[config.mk]
export PLATFORM = ihp-sg13g2
export DESIGN_NAME = hazard_scoreboard
export DESIGN_NICKNAME = d
export VERILOG_FILES = /design/src/rtl/hazard_pkg.sv /design/src/rtl/hazard_match.sv /design/src/rtl/hazard_scoreboard.sv
export SDC_FILE = /design/constraint.sdc
export NUM_CORES = 1
export LEC_CHECK = 0
export BUFFER_PORTS_ARGS = -buffer_cell sg13g2_buf_4
export CAP_MARGIN = 40
export CORE_AREA = 20 20 166 111
export DETAILED_ROUTE_END_ITERATION = 12
export DIE_AREA = 0 0 186 131
export HOLD_SLACK_MARGIN = 0.15
export PLACE_DENSITY = 0.73
export SETUP_SLACK_MARGIN = 0.5
export SLEW_MARGIN = 30
export SYNTH_ARGS = -nofsm -noshare
export SYNTH_HDL_FRONTEND = slang
export SYNTH_HIERARCHICAL = 1
export SYNTH_SLANG_ARGS = --single-unit
[constraint.sdc]
create_clock -name clk -period 1.8 [get_ports clk]
set_input_delay 0.36 -clock clk [delete_from_list [all_inputs] [get_ports clk]]
set_output_delay 0.36 -clock clk [all_outputs]
set_load 0.02 [all_outputs]
[src/rtl/hazard_pkg.sv]
// Shared types, encodings and parameter checks for the hazard scoreboard.
package hazard_pkg;

  // Widest register address any instance may use; entries store rd at this width.
  localparam int unsigned RA_W_MAX = 16;

  // Operand select value meaning "read the register file".
  localparam int unsigned FWD_RF = 0;

  // One in-flight instruction tracked past issue.
  typedef struct packed {
    logic                valid;
    logic [RA_W_MAX-1:0] rd;
    logic                wen;
    logic                load;
  } entryT;

  // True when the parameter set is one the scoreboard supports.
  function automatic bit paramsLegal(input int unsigned stages,
                                     input int unsigned raW,
                                     input int unsigned loadStage,
                                     input int unsigned flushDepth);
    bit ok;
    ok = (stages >= 1) && (stages <= 8) &&
         (raW >= 1) && (raW <= RA_W_MAX) &&
         (flushDepth <= stages);
    if (stages > 1) ok = ok && (loadStage >= 1) && (loadStage <= stages - 1);
    else            ok = ok && (loadStage == 1);
    return ok;
  endfunction

endpackage

[src/rtl/hazard_match.sv]
// Per-entry comparator: forwardable hits on rs/rt and load-not-yet-ready hits.
module hazard_match
  import hazard_pkg::*;
#(
  parameter bit EARLY = 1'b0  // entry sits before the first load-forwarding stage
) (
  input  entryT               entry,
  input  logic [RA_W_MAX-1:0] rs,
  input  logic [RA_W_MAX-1:0] rt,
  input  logic                useRs,
  input  logic                useRt,
  output logic                fwdRs_c,
  output logic                fwdRt_c,
  output logic                loadHit_c
);

  logic hitRs;
  logic hitRt;
  logic pending;

  // Register 0 never matches; an early load cannot forward, it stalls instead.
  always_comb begin
    hitRs     = entry.valid & entry.wen & (entry.rd == rs) & (rs != '0) & useRs;
    hitRt     = entry.valid & entry.wen & (entry.rd == rt) & (rt != '0) & useRt;
    pending   = entry.load & EARLY;
    fwdRs_c   = hitRs & ~pending;
    fwdRt_c   = hitRt & ~pending;
    loadHit_c = pending & (hitRs | hitRt);
  end

endmodule

[src/rtl/hazard_scoreboard.sv]
// In-order pipeline hazard scoreboard: forwarding selects, load-use stall, bubble, stall counter.
module hazard_scoreboard
  import hazard_pkg::*;
#(
  parameter int unsigned STAGES      = 2,
  parameter int unsigned RA_W        = 5,
  parameter int unsigned LOAD_STAGE  = 1,
  parameter int unsigned FLUSH_DEPTH = 1
) (
  input  logic                         clk,
  input  logic                         reset,
  input  logic                         issue_valid,
  input  logic                         issue_is_load,
  input  logic                         issue_wen,
  input  logic                         issue_use_rs,
  input  logic                         issue_use_rt,
  input  logic [RA_W-1:0]              issue_rs,
  input  logic [RA_W-1:0]              issue_rt,
  input  logic [RA_W-1:0]              issue_rd,
  input  logic                         hold_ext,
  input  logic                         flush,
  output logic                         stall,
  output logic                         bubble,
  output logic [$clog2(STAGES+1)-1:0]  fwd_a,
  output logic [$clog2(STAGES+1)-1:0]  fwd_b,
  output logic [31:0]                  stall_cnt
);

  localparam int unsigned FWD_W = $clog2(STAGES + 1);

  // Reject unsupported parameter sets while elaborating.
  if (!paramsLegal(STAGES, RA_W, LOAD_STAGE, FLUSH_DEPTH)) begin : gBadParams
    $error("hazard_scoreboard: illegal parameter combination");
  end

  entryT               pipe     [STAGES];
  entryT               pipeNext [STAGES];
  entryT               issueEntry;
  logic [RA_W_MAX-1:0] rsExt;
  logic [RA_W_MAX-1:0] rtExt;
  logic [STAGES-1:0]   fwdRs;
  logic [STAGES-1:0]   fwdRt;
  logic [STAGES-1:0]   loadHit;
  logic                lu;

  assign rsExt = RA_W_MAX'(issue_rs);
  assign rtExt = RA_W_MAX'(issue_rt);

  // One comparator per tracked stage.
  for (genvar k = 0; k < int'(STAGES); k++) begin : gMatch
    hazard_match #(
      .EARLY (bit'(k < int'(LOAD_STAGE)))
    ) uMatch (
      .entry     (pipe[k]),
      .rs        (rsExt),
      .rt        (rtExt),
      .useRs     (issue_use_rs),
      .useRt     (issue_use_rt),
      .fwdRs_c   (fwdRs[k]),
      .fwdRt_c   (fwdRt[k]),
      .loadHit_c (loadHit[k])
    );
  end

  // Youngest-match-wins forwarding select plus stall/bubble decode.
  always_comb begin
    fwd_a = FWD_W'(FWD_RF);
    fwd_b = FWD_W'(FWD_RF);
    for (int k = int'(STAGES) - 1; k >= 0; k--) begin
      if (fwdRs[k]) fwd_a = FWD_W'(k + 1);
      if (fwdRt[k]) fwd_b = FWD_W'(k + 1);
    end
    lu     = issue_valid & (|loadHit);
    stall  = lu | hold_ext;
    bubble = (lu | flush) & ~hold_ext;
  end

  // Post-edge entry contents when the pipeline advances.
  always_comb begin
    issueEntry       = '0;
    issueEntry.valid = issue_valid & ~lu & ~flush;
    issueEntry.rd    = RA_W_MAX'(issue_rd);
    issueEntry.wen   = issue_wen;
    issueEntry.load  = issue_is_load;
    pipeNext         = pipe;
    pipeNext[0]      = issueEntry;
    for (int k = 1; k < int'(STAGES); k++) pipeNext[k] = pipe[k-1];
    for (int k = 0; k < int'(STAGES); k++) begin
      if (flush && (k < int'(FLUSH_DEPTH))) pipeNext[k].valid = 1'b0;
    end
  end

  // Entry shift register and saturating load-use stall counter; hold_ext freezes both.
  always_ff @(posedge clk or negedge reset) begin
    if (!reset) begin
      for (int k = 0; k < int'(STAGES); k++) pipe[k] <= '0;
      stall_cnt <= '0;
    end else if (!hold_ext) begin
      pipe <= pipeNext;
      if (lu && (stall_cnt != '1)) stall_cnt <= stall_cnt + 32'd1;
    end
  end

endmodule

# --- Word-level counts from Yosys, hierarchy flattened ---
# Cells that the tools add are included.
totals:
  reg_bits: 47
  latch_bits: 0
  ram_bits: 0
  mem_bits_ro: 0
  word_cells: 51
  n_memories: 0
op_classes:
  n_addsub: 1
  multipliers: 0
  div: 0
  n_lt_le_gt_ge: 0
  n_eq_ne: 5
  n_shift: 0
  mux: 5
  bitwise_logic: 28
  reduce_logical: 4
ops:
  columns: ["operator", "count"]
  rows:
  - ["$add A32 B1 Y32 const B", 1]
  - ["$ne A32 B32 Y1 const B", 1]
  - ["$reduce_bool A16 Y1", 2]
  - ["$and A1 B1 Y1", 21]
  - ["$eq A5 B5 Y1", 4]
  - ["$mux W2", 4]
  - ["$not A1 Y1", 4]
  - ["$or A1 B1 Y1", 3]
  - ["$reduce_and A2 Y1", 1]
  - ["$logic_and A1 B1 Y1", 1]
  - ["$mux W1", 1]

# --- Longest topological paths before layout ---
# Gate-level depths: netlist (run 1).
logic_depth:
  depth_word: 11
  ltp_mapped: 11

# --- Hierarchy ---
# The synthesis (run 1) kept the hierarchy.
by_module_without_submodules:
  columns: ["mod", "instances", "cells_each", "area_each_um2", "seq_area_each_um2"]
  rows:
  - ["hazard_scoreboard", 1, 202, 4116.8, 2351.5]
  - ["hazard_match at gMatch[0].uMatch", 1, 59, 776.6, 0.0]
  - ["hazard_match at gMatch[1].uMatch", 1, 57, 771.1, 0.0]

# --- Worst setup path before layout (run 1) ---
# Ideal clock, no wire load.
synth_path:
  kind: "input port to flip-flop"
  from: "input port issue_rs[3]"
  to: "register stall_cnt[28]"
  t_arrival_ns: 1.752
  required_ns: 1.678
  setup_slack_ns: -0.074
  path_stages: 11
  n_path_buf: 1
  cell_sequence: "xor2_1 nor4_2 nand4_1 or4_1 a21oi_2 o21ai_1 nor3_2 nand3_1 buf_4 nor3_1 mux2_1"
synth_via:
  elab_chain_len: 9
  word_cells_on_any_way: 10
  classes_between: "eq/ne: 1; bitwise: 6; reduce/logical: 3"
synth_lines:
  columns: ["element", "line_no", "source"]
  rows:
  - ["start: declaration", "hazard_scoreboard.sv:17", "input logic [RA_W-1:0] issue_rs,"]
  - ["$eq A5 B5 Y1", "hazard_match.sv:23", "hitRs = entry.valid & entry.wen & (entry.rd == rs) & (rs != '0) & useRs;"]
  - ["$and A1 B1 Y1", "hazard_match.sv:23", null]
  - ["$and A1 B1 Y1 * (2 in series)", "hazard_match.sv:23", null]
  - ["$or A1 B1 Y1 *", "hazard_match.sv:28", "loadHit_c = pending & (hitRs | hitRt);"]
  - ["$and A1 B1 Y1 *", "hazard_match.sv:28", null]
  - ["named net loadHit[0]", "hazard_scoreboard.sv:43", "logic [STAGES-1:0] loadHit;"]
  - ["$and A1 B1 Y1 *", "hazard_scoreboard.sv:73", "lu = issue_valid & (|loadHit);"]
  - ["$logic_and A1 B1 Y1 *", "hazard_scoreboard.sv:100", "if (lu && (stall_cnt != '1)) stall_cnt <= stall_cnt + 32'd1;"]
  - ["$reduce_and A2 Y1 (no line) *", null, null]
  - ["end signal: assignment", "hazard_scoreboard.sv:100", null]
  - ["end: declaration", "hazard_scoreboard.sv:26", "output logic [31:0] stall_cnt"]
# Mark *: on every way through the listed nets, which the timed path passes. The rest lies on a longest branch.
# A chain may end at the register's enable or synchronous reset.

# --- Worst setup path in the final report (run 1) ---
layout_path:
  from: "input port issue_rs[3]"
  to: "register stall_cnt[14]"
# The elaborated chain is that of the path after synthesis.

==> results.toml, run 1 <==
[setup_path]
reg2reg_from = "pipe[24]"
startpoint_type = "input pin"
max_stage_delay_ns = 0.22
cp_data_arrival_time_ns = 1.92
worstPathCellList = "buf_16 > xor2_1 > nor4_2 > nand4_1 > or4_1 > a21oi_2 > o21ai_1 > buf_2 > buf_1 > nor2_2 > buf_1 > nand3_1 > buf_4 > nor3_2 > xor2_1"
rr_endpoint = "stall_cnt[14]"
path_max_fanout = 4
reg2regPathDepth = 14
critPathSlowestCell = "or4_1"
end_kind = "register"
crit_family = "simple AND/OR/NAND/NOR gates"
required_ns = 1.85
cp_num_buf_inv = 5
criticalPathCategory = "input pin to register"
r2r_setup_slack_ns = -0.05
path_depth = 15

[routing]
drt_iter0_drc = 157
vias = 2686
vias_per_cell = 4.74
routed_wl_um = 11900
drt-pass1-iter-count = 4
final_antenna_net_count = 0
drcViolationCount = 0
wire_per_inst_um = 20.9

[hold_path]
min_path_cells = 1
min_from = "stall_cnt[15]"
hold_class = "register to register"
whs_endpoint = "stall_cnt[15]"

[grt]
grt_use_metal2 = 0.157
grtUsagemetal3 = 0.109
grtUsagemetal4 = 0
overflow = 0
grt_usage = 0.0651
busiest_layer = "Metal2"
grt_pass1_vias = 2820
grt_pass1_wl_um = 18100
antenna_found_initial = 0
grt_max_degree = 9

[yosys]
syn-cell-area_um2 = 5600
syn_avg_cell_area_um2 = 17.7
yosysWarningCount = 5
syn-instance-count = 316

[clock_tree]
clk_path_buf_depth = 2
clockRootBuffer = "buf_8"
cts_max_level = 3
path_clk_slew_ns = 0.03
cts_tree = "done"
cts_buffers = 9
cts.sinks = 47
clock_latency_ns = 0.17
ctsHoldBuffers = 0

[sta]
layout_setup_ws_ns = -0.0794
maxSlewViolCount = 0
fin_crit_sh = 1.04
worst_pin_slew_ns = 0.328
whs_ns = 0.293
relSlewSlack = 0.869
rsz0062_at_grt = "true"
fmaxAchievable_ghz = 0.532
hold_viol = 0
finalSetupViolCount = 21
drv_fanout = 0
fin_crit_ns = 1.88
finClkSkew_ns = 0.00157

[power]
pwr_density_cell_nw_per_um2 = 305
report.power.total_mw = 2.58
leakage_nw = 315
ir_worst_vdd_uv = 3660

[die]
initial_core_util = 0.443
die_area_um2 = 24400
die_h_um = 131
chipWidth_um = 186
ios = 62
core_um2 = 12600
rows = 23
nWellTaps = 0

[run_status]
violations = "setup timing"
status = "finished, violations left"

[placed_design]
io_buffers = 61
hpwl_um = 9750
place_congestion = 0.503

[finish]
antenna_cells = 0
nets = 592
areaGrowthSynthToFinish_pct = 50.8
drive_above_1_share = 0.247
final_util = 0.668

[flow_run]
cap_violations = 0
-- layout by cell type (no fill, tap or decap), types with 3 or more instances in the layout --
cell type,count
mux2_1,19
nor4_2,18
nor4_1,13
nand3_1,10
nand4_1,27
nor2_2,8
nor3_2,9
buf_8,22
buf_2,10
buf_1,39
and2_1,7
nor2b_2,3
xor2_1,25
xnor2_1,58
a21oi_2,5
nor2_1,3
nand2_2,3
dfrbpq_1,44
nand2_1,12
tielo,133
dfrbpq_2,3
buf_16,3
buf_4,54
inv_1,15
o21ai_1,4
-- flip-flops by register name, indices dropped and copies added, names as in the netlist --
| name | count |
|---|---|
| pipe | 15 |
| stall_cnt | 32 |
-- worst max path at each step --
stage,start,to,slack (ns)
floorplan,issue_rs[3],stall_cnt[30],-0.006
CTS,issue_rs[3],bubble,-0.07
detailed placement,issue_rs[3],stall_cnt[27],-0.22
finish,issue_rs[3],stall_cnt[14],-0.08
global route,issue_rs[3],stall_cnt[10],-0.16
global placement,issue_rs[3],stall_cnt[28],-0.21
-- per-stage QoR --
step                      cells  setup WS [ns]  instance area (um^2)  setup TNS (ns)
after floorplan             447       -0.00630                  6590        -0.00630
after global placement      538         -0.207                  7680           -3.35
after detailed placement    538         -0.225                  7680           -4.23
after CTS                   562        -0.0655                  8310          -0.463
after global routing        567         -0.157                  8440           -3.36
final                       567        -0.0794                  8440          -0.835
-- routing by layer --
metal / up-vias / part of all wire / wire length, um
Metal1: 1527 / - / -
Metal2: 1125 / 0.55 / 6530
Metal5: - / 0 / 0
Metal4: 0 / 0.011 / 131
Metal3: 34 / 0.44 / 5210
-- worst reg2reg max path: stages (launching register included) --
cell      delay, ns
dfrbpq_2       0.21
xor2_1         0.12
nor4_2         0.10
nand4_1        0.11
or4_1          0.24
a21oi_2        0.08
o21ai_1        0.09
buf_2          0.10
buf_1          0.07
nor2_2         0.12
buf_1          0.10
nand3_1        0.07
buf_4          0.11
nor3_2         0.08
xor2_1         0.12
-- power by group --
| part | internal, mW | total, mW | switching [mW] |
|---|---|---|---|
| clock network | 0.369 | 0.616 | 0.247 |
| registers | 1.50 | 1.57 | 0.0685 |
| logic | 0.211 | 0.394 | 0.183 |
-- what timing repair did --
action                                  in CTS  in global routing
endpoints found under the setup margin      39                 39
setup buffers                               14                  5
pin swaps                                   14                 15
gates resized for setup                     40                 13
-- layout make-up --
type	instances	area, um^2
Fill cell	628	4200
Multi-Input combinational cell	243	3270
Sequential cell	47	2310
Timing Repair Buffer	119	1600
Tie cell	133	965
Clock buffer	9	212
Inverter	15	83.5
Clock inverter	1	5.44
(Power assumes the default switching activity.)
==> run 2, diff against run 1 <==
--- a/config.mk
+++ b/config.mk
@@ -10,8 +10,9 @@
 export CORE_AREA = 20 20 166 111
 export DETAILED_ROUTE_END_ITERATION = 12
 export DIE_AREA = 0 0 186 131
+export GPL_ROUTABILITY_DRIVEN = 0
 export HOLD_SLACK_MARGIN = 0.15
-export PLACE_DENSITY = 0.73
+export PLACE_DENSITY = 0.7
 export SETUP_SLACK_MARGIN = 0.5
 export SLEW_MARGIN = 30
 export SYNTH_ARGS = -nofsm -noshare
==> constraint.sdc (replaced) <==
create_clock -name clk -period 2.1 [get_ports clk]
set_input_delay 0.42 -clock clk [delete_from_list [all_inputs] [get_ports clk]]
set_output_delay 0.42 -clock clk [all_outputs]
set_load 0.02 [all_outputs]
==> results.toml, run 2 (synthesis gave the netlist of run 1 again) <==
[run_status]
status = "finished, final reports clean"

[clock_tree]
ctsHoldBuffers = 0
path_clk_slew_ns = 0.03
clockRootBuffer = "buf_8"
clock_latency_ns = 0.17
cts_max_level = 3
cts_buffers = 9
cts.sinks = 47
cts_tree = "done"
clk_path_buf_depth = 2

[routing]
final_antenna_net_count = 0
drt-pass1-iter-count = 4
drcViolationCount = 0
drt_iter0_drc = 83
wire_per_inst_um = 21.9
vias_per_cell = 4.81
metal2_length_um = 6410
vias = 2672
routed_wl_um = 12200
wl_metal4_um = 121
wl_metal3_um = 5630

[sta]
fin_setup_tns_ns = 0
finClkSkew_ns = 0.00183
relSlewSlack = 0.878
hold_viol = 0
worst_pin_slew_ns = 0.305
layout_setup_ws_ns = 0.0634
fin_crit_sh = 0.970
maxSlewViolCount = 0
finalSetupViolCount = 0
rsz0062_at_grt = "true"
fin_crit_ns = 2.04
drv_fanout = 0
fmaxAchievable_ghz = 0.491

[placed_design]
io_buffers = 61
postPlaceCellArea_um2 = 7480
place_ws_ns = -0.118
placedCellCount = 515
hpwl_um = 9530

[die]
chipWidth_um = 186
die_area_um2 = 24400
nWellTaps = 0
initial_core_util = 0.443
rows = 23
core_um2 = 12600
die_h_um = 131
ios = 62

[setup_path]
startpoint_type = "input pin"
end_kind = "output port"
reg2regPathDepth = 14
cp_data_arrival_time_ns = 1.62
criticalPathCategory = "input pin to output port"
required_ns = 1.68
path_max_fanout = 4
reg2reg_from = "pipe[24]"
r2r_setup_slack_ns = 0.17
rr_endpoint = "stall_cnt[21]"

[grt]
grt_pass1_vias = 2872
antenna_found_initial = 0
grt_pass1_wl_um = 18800
grt_max_degree = 9
overflow = 0
grt_usage = 0.0677

[finish]
top_regs = "stall_cnt x32, pipe x15"
fin_area_um2 = 8250
fillers = 645
regMostFlops = "stall_cnt"
finalNonFillerCells = 556
antenna_cells = 0
nets = 581
final_common_cell = "tielo"
drive_above_1_share = 0.245
final_cell_mix = "tielo (133), buf_4 (60), xnor2_1 (58)"
areaGrowthSynthToFinish_pct = 47.4
largest_reg_flops = 32

[power]
report.power.total_mw = 2.22
pwr_density_cell_nw_per_um2 = 269
leakage_nw = 322
ir_worst_vdd_uv = 2990

[hold_path]
hold_class = "register to register"
min_from = "stall_cnt[15]"
min_path_cells = 1
whs_endpoint = "stall_cnt[15]"

[flow_run]
cap_violations = 0
run 2: cell count changes in the layout (fill, tap and decap cells not counted), moves of 2 or more:
cell and change:
buf_1 -11, buf_4 +6, buf_8 -6, dfrbpq_1 +3
dfrbpq_2 -3, nor2b_1 +2, nor2b_2 -2, nor4_1 +2
nor4_2 -2
run 2: critical path, stage by stage:
cell and delay [ns]:
buf_4 0.07, nor4_1 0.19, nand4_1 0.15, nand4_1 0.07, or4_1 0.13, a21oi_2 0.07, o21ai_1 0.13, buf_2 0.13
nor2b_2 0.13, inv_1 0.05, buf_4 0.09
run 2: stage by stage:
step                hold WS [ns]   util
detailed placement         0.288  0.591
CTS                        0.296  0.640
floorplan                  0.298      -
finish                     0.290  0.653
global placement           0.283  0.591
global route               0.312  0.653
run 2: layout make-up:
class | instances | area [um^2] | share of cell area
timing repair buffer | 108 | 1430 | 0.173
clock inverter | 1 | 5.44 | 0.000660
multi-input combinational | 243 | 3250 | 0.394
inverter | 15 | 87.1 | 0.0106
sequential | 47 | 2300 | 0.279
clock buffer | 9 | 212 | 0.0257
tie | 133 | 965 | 0.117
run 2: how the worst max path moves through the flow:
stage,endpoint,slack [ns],depth (start not counted),start
3_3_place_gp,stall_cnt[24],-0.08,13,issue_rs[3]
2_1_floorplan,stall_cnt[30],0.23,11,issue_rs[3]
6_report,stall,0.06,11,issue_rt[0]
4_1_cts,bubble,0.03,11,issue_rs[3]
5_1_grt,stall_cnt[20],-0.05,15,issue_rs[3]
3_5_place_dp,stall_cnt[23],-0.12,13,issue_rs[3]
run 2: metal layers:
layer,GRT usage,vias up,part of all wire
Metal1,-,1513,-
Metal2,0.155,1134,0.53
Metal3,0.119,25,0.46
Metal4,0,0,0.0099
Metal5,0,-,0
run 2: power breakdown:
group          switching (mW)  internal [mW]
Combinational           0.156          0.174
Sequential             0.0660           1.28
Clock                   0.222          0.316
run 2: what timing repair did:
item                                    4_1_cts  5_1_grt
pin swaps                                    20        9
resized for setup                            29       21
setup buffers                                23        8
endpoints found under the setup margin       39       39
==> run 3, diff against run 2 <==
--- a/config.mk
+++ b/config.mk
@@ -7,12 +7,14 @@
 export LEC_CHECK = 0
 export BUFFER_PORTS_ARGS = -buffer_cell sg13g2_buf_4
 export CAP_MARGIN = 40
-export CORE_AREA = 20 20 166 111
+export CELL_PAD_IN_SITES_DETAIL_PLACEMENT = 1
+export CELL_PAD_IN_SITES_GLOBAL_PLACEMENT = 2
+export CORE_AREA = 20 20 179 119
 export DETAILED_ROUTE_END_ITERATION = 12
-export DIE_AREA = 0 0 186 131
+export DIE_AREA = 0 0 199 139
 export GPL_ROUTABILITY_DRIVEN = 0
 export HOLD_SLACK_MARGIN = 0.15
-export PLACE_DENSITY = 0.7
+export PLACE_DENSITY = 0.84
 export SETUP_SLACK_MARGIN = 0.5
 export SLEW_MARGIN = 30
 export SYNTH_ARGS = -nofsm -noshare
==> results.toml, run 3 (synthesis gave the netlist of run 1 again) <==
[run_status]
status = "finished, final reports clean"

[placed_design]
io_buffers = 61
hpwl_um = 10700
place_ws_ns = -0.120

[setup_path]
critPathSlowestCell = "or4_1"
required_ns = 2.16
crit_path_start = "issue_rs[3]"
reg2regPathDepth = 13
startpoint_type = "input pin"
path_max_fanout = 7
worstPathCellList = "buf_16 > xor2_1 > nor4_2 > nand4_1 > or4_1 > a21oi_2 > o21ai_1 > buf_8 > nor3_2 > nand3_1 > buf_8 > buf_8 > nor3_2 > mux2_1"
reg2reg_from = "pipe[24]"
cp_data_arrival_time_ns = 2.10
cp_common_cell = "buf_8"
criticalPathCategory = "input pin to register"
end_kind = "register"
max_stage_delay_ns = 0.20

[clock_tree]
cts_max_level = 3
clock_latency_ns = 0.18
clockRootBuffer = "buf_8"
cts_tree = "done"
cts_buffers = 9
cts.sinks = 47
path_clk_slew_ns = 0.03
ctsHoldBuffers = 0
clk_path_buf_depth = 2

[die]
nWellTaps = 0
chipWidth_um = 199
rows = 25
die_area_um2 = 27700
core_um2 = 15000
initial_core_util = 0.374
die_h_um = 139
ios = 62

[sta]
finClkSkew_ns = 0.00187
worst_pin_slew_ns = 0.324
layout_setup_ws_ns = 0.0585
fmaxAchievable_ghz = 0.490
rsz0062_at_grt = "true"
hold_viol = 0
maxSlewViolCount = 0
finalSetupViolCount = 0
fin_crit_ns = 2.04
relSlewSlack = 0.871
fin_setup_tns_ns = 0
fin_crit_sh = 0.972
drv_fanout = 0

[finish]
areaGrowthSynthToFinish_pct = 53.0
antenna_cells = 0
final_common_cell = "tielo"
final_cell_mix = "tielo (133), xnor2_1 (58), buf_4 (51)"
top_regs = "stall_cnt x32, pipe x15"
nets = 594
regMostFlops = "stall_cnt"
largest_reg_flops = 32
drive_above_1_share = 0.248
final_util = 0.572

[flow_run]
cap_violations = 0

[hold_path]
min_from = "stall_cnt[25]"
hold_class = "register to register"
min_path_cells = 1

[routing]
routed_wl_um = 13600
wl_metal4_um = 50
wl_metal3_um = 6420
final_antenna_net_count = 0
metal2_length_um = 7100
wire_per_inst_um = 23.8
drt_iter0_drc = 81
vias = 2723
vias_per_cell = 4.79
drt-pass1-iter-count = 4
drcViolationCount = 0

[power]
pwr_density_cell_nw_per_um2 = 262
ir_worst_vdd_uv = 3150
report.power.total_mw = 2.24
leakage_nw = 398

[grt]
grt_pass1_vias = 3026
grt_pass1_wl_um = 20300
grt_usage = 0.0660
overflow = 0
antenna_found_initial = 0
grt_max_degree = 9
run 3: cell types whose count changed in the layout (fill, tap and decap cells not counted), sizes merged:
cell	change
buf	+13
run 3: cell type report:
class / count / area, um^2
clock buffer: 9 / 212
clock inverter: 1 / 5.44
fill: 993 / 6400
inverter: 15 / 88.9
multi-input combinational: 243 / 3250
sequential: 47 / 2300
tie: 133 / 965
timing repair buffer: 121 / 1740
run 3: worst max-delay path, delay by kind of cell:
kind | cells | cell delay (ns)
compound gates | 2 | 0.17
xor+xnor | 1 | 0.10
buf+inv | 4 | 0.39
mux | 1 | 0.18
simple gates | 6 | 0.85
run 3: metrics by stage:
stage	instance area, um^2	hold slack, ns	instances
after floorplan	6580	0.298	447
after global placement	7620	0.282	531
after detailed placement	7620	0.292	531
after CTS	8320	0.302	560
after global routing	8570	0.316	569
final	8570	0.300	569
run 3: repair_timing:
action,4_1_cts,5_1_grt
setup endpoints to repair,39,39
gates resized for setup,45,22
setup buffers,19,9
pin swaps,20,7
run 3: final timing paths:
check | to | slack, ns
setup / recovery | stall_cnt[28] | 0.06
hold / removal | stall_cnt[25] | 0.30
setup reg to reg | stall_cnt[28] | 0.13
hold reg to reg | stall_cnt[25] | 0.30
max in group asynchronous | pipe[3] | 1.11
min in group asynchronous | stall_cnt[13] | 0.46
run 3: metal layers:
layer	up-vias	GRT usage	part of all wire
Metal3	16	0.119	0.47
Metal2	1169	0.148	0.52
Metal1	1538	-	-
Metal5	-	0	0
Metal4	0	0	0.0037
run 3: report_power, final:
group | internal [mW] | switching (mW) | total, mW
Sequential | 1.28 | 0.0608 | 1.34
Clock | 0.316 | 0.232 | 0.548
Combinational | 0.190 | 0.160 | 0.350
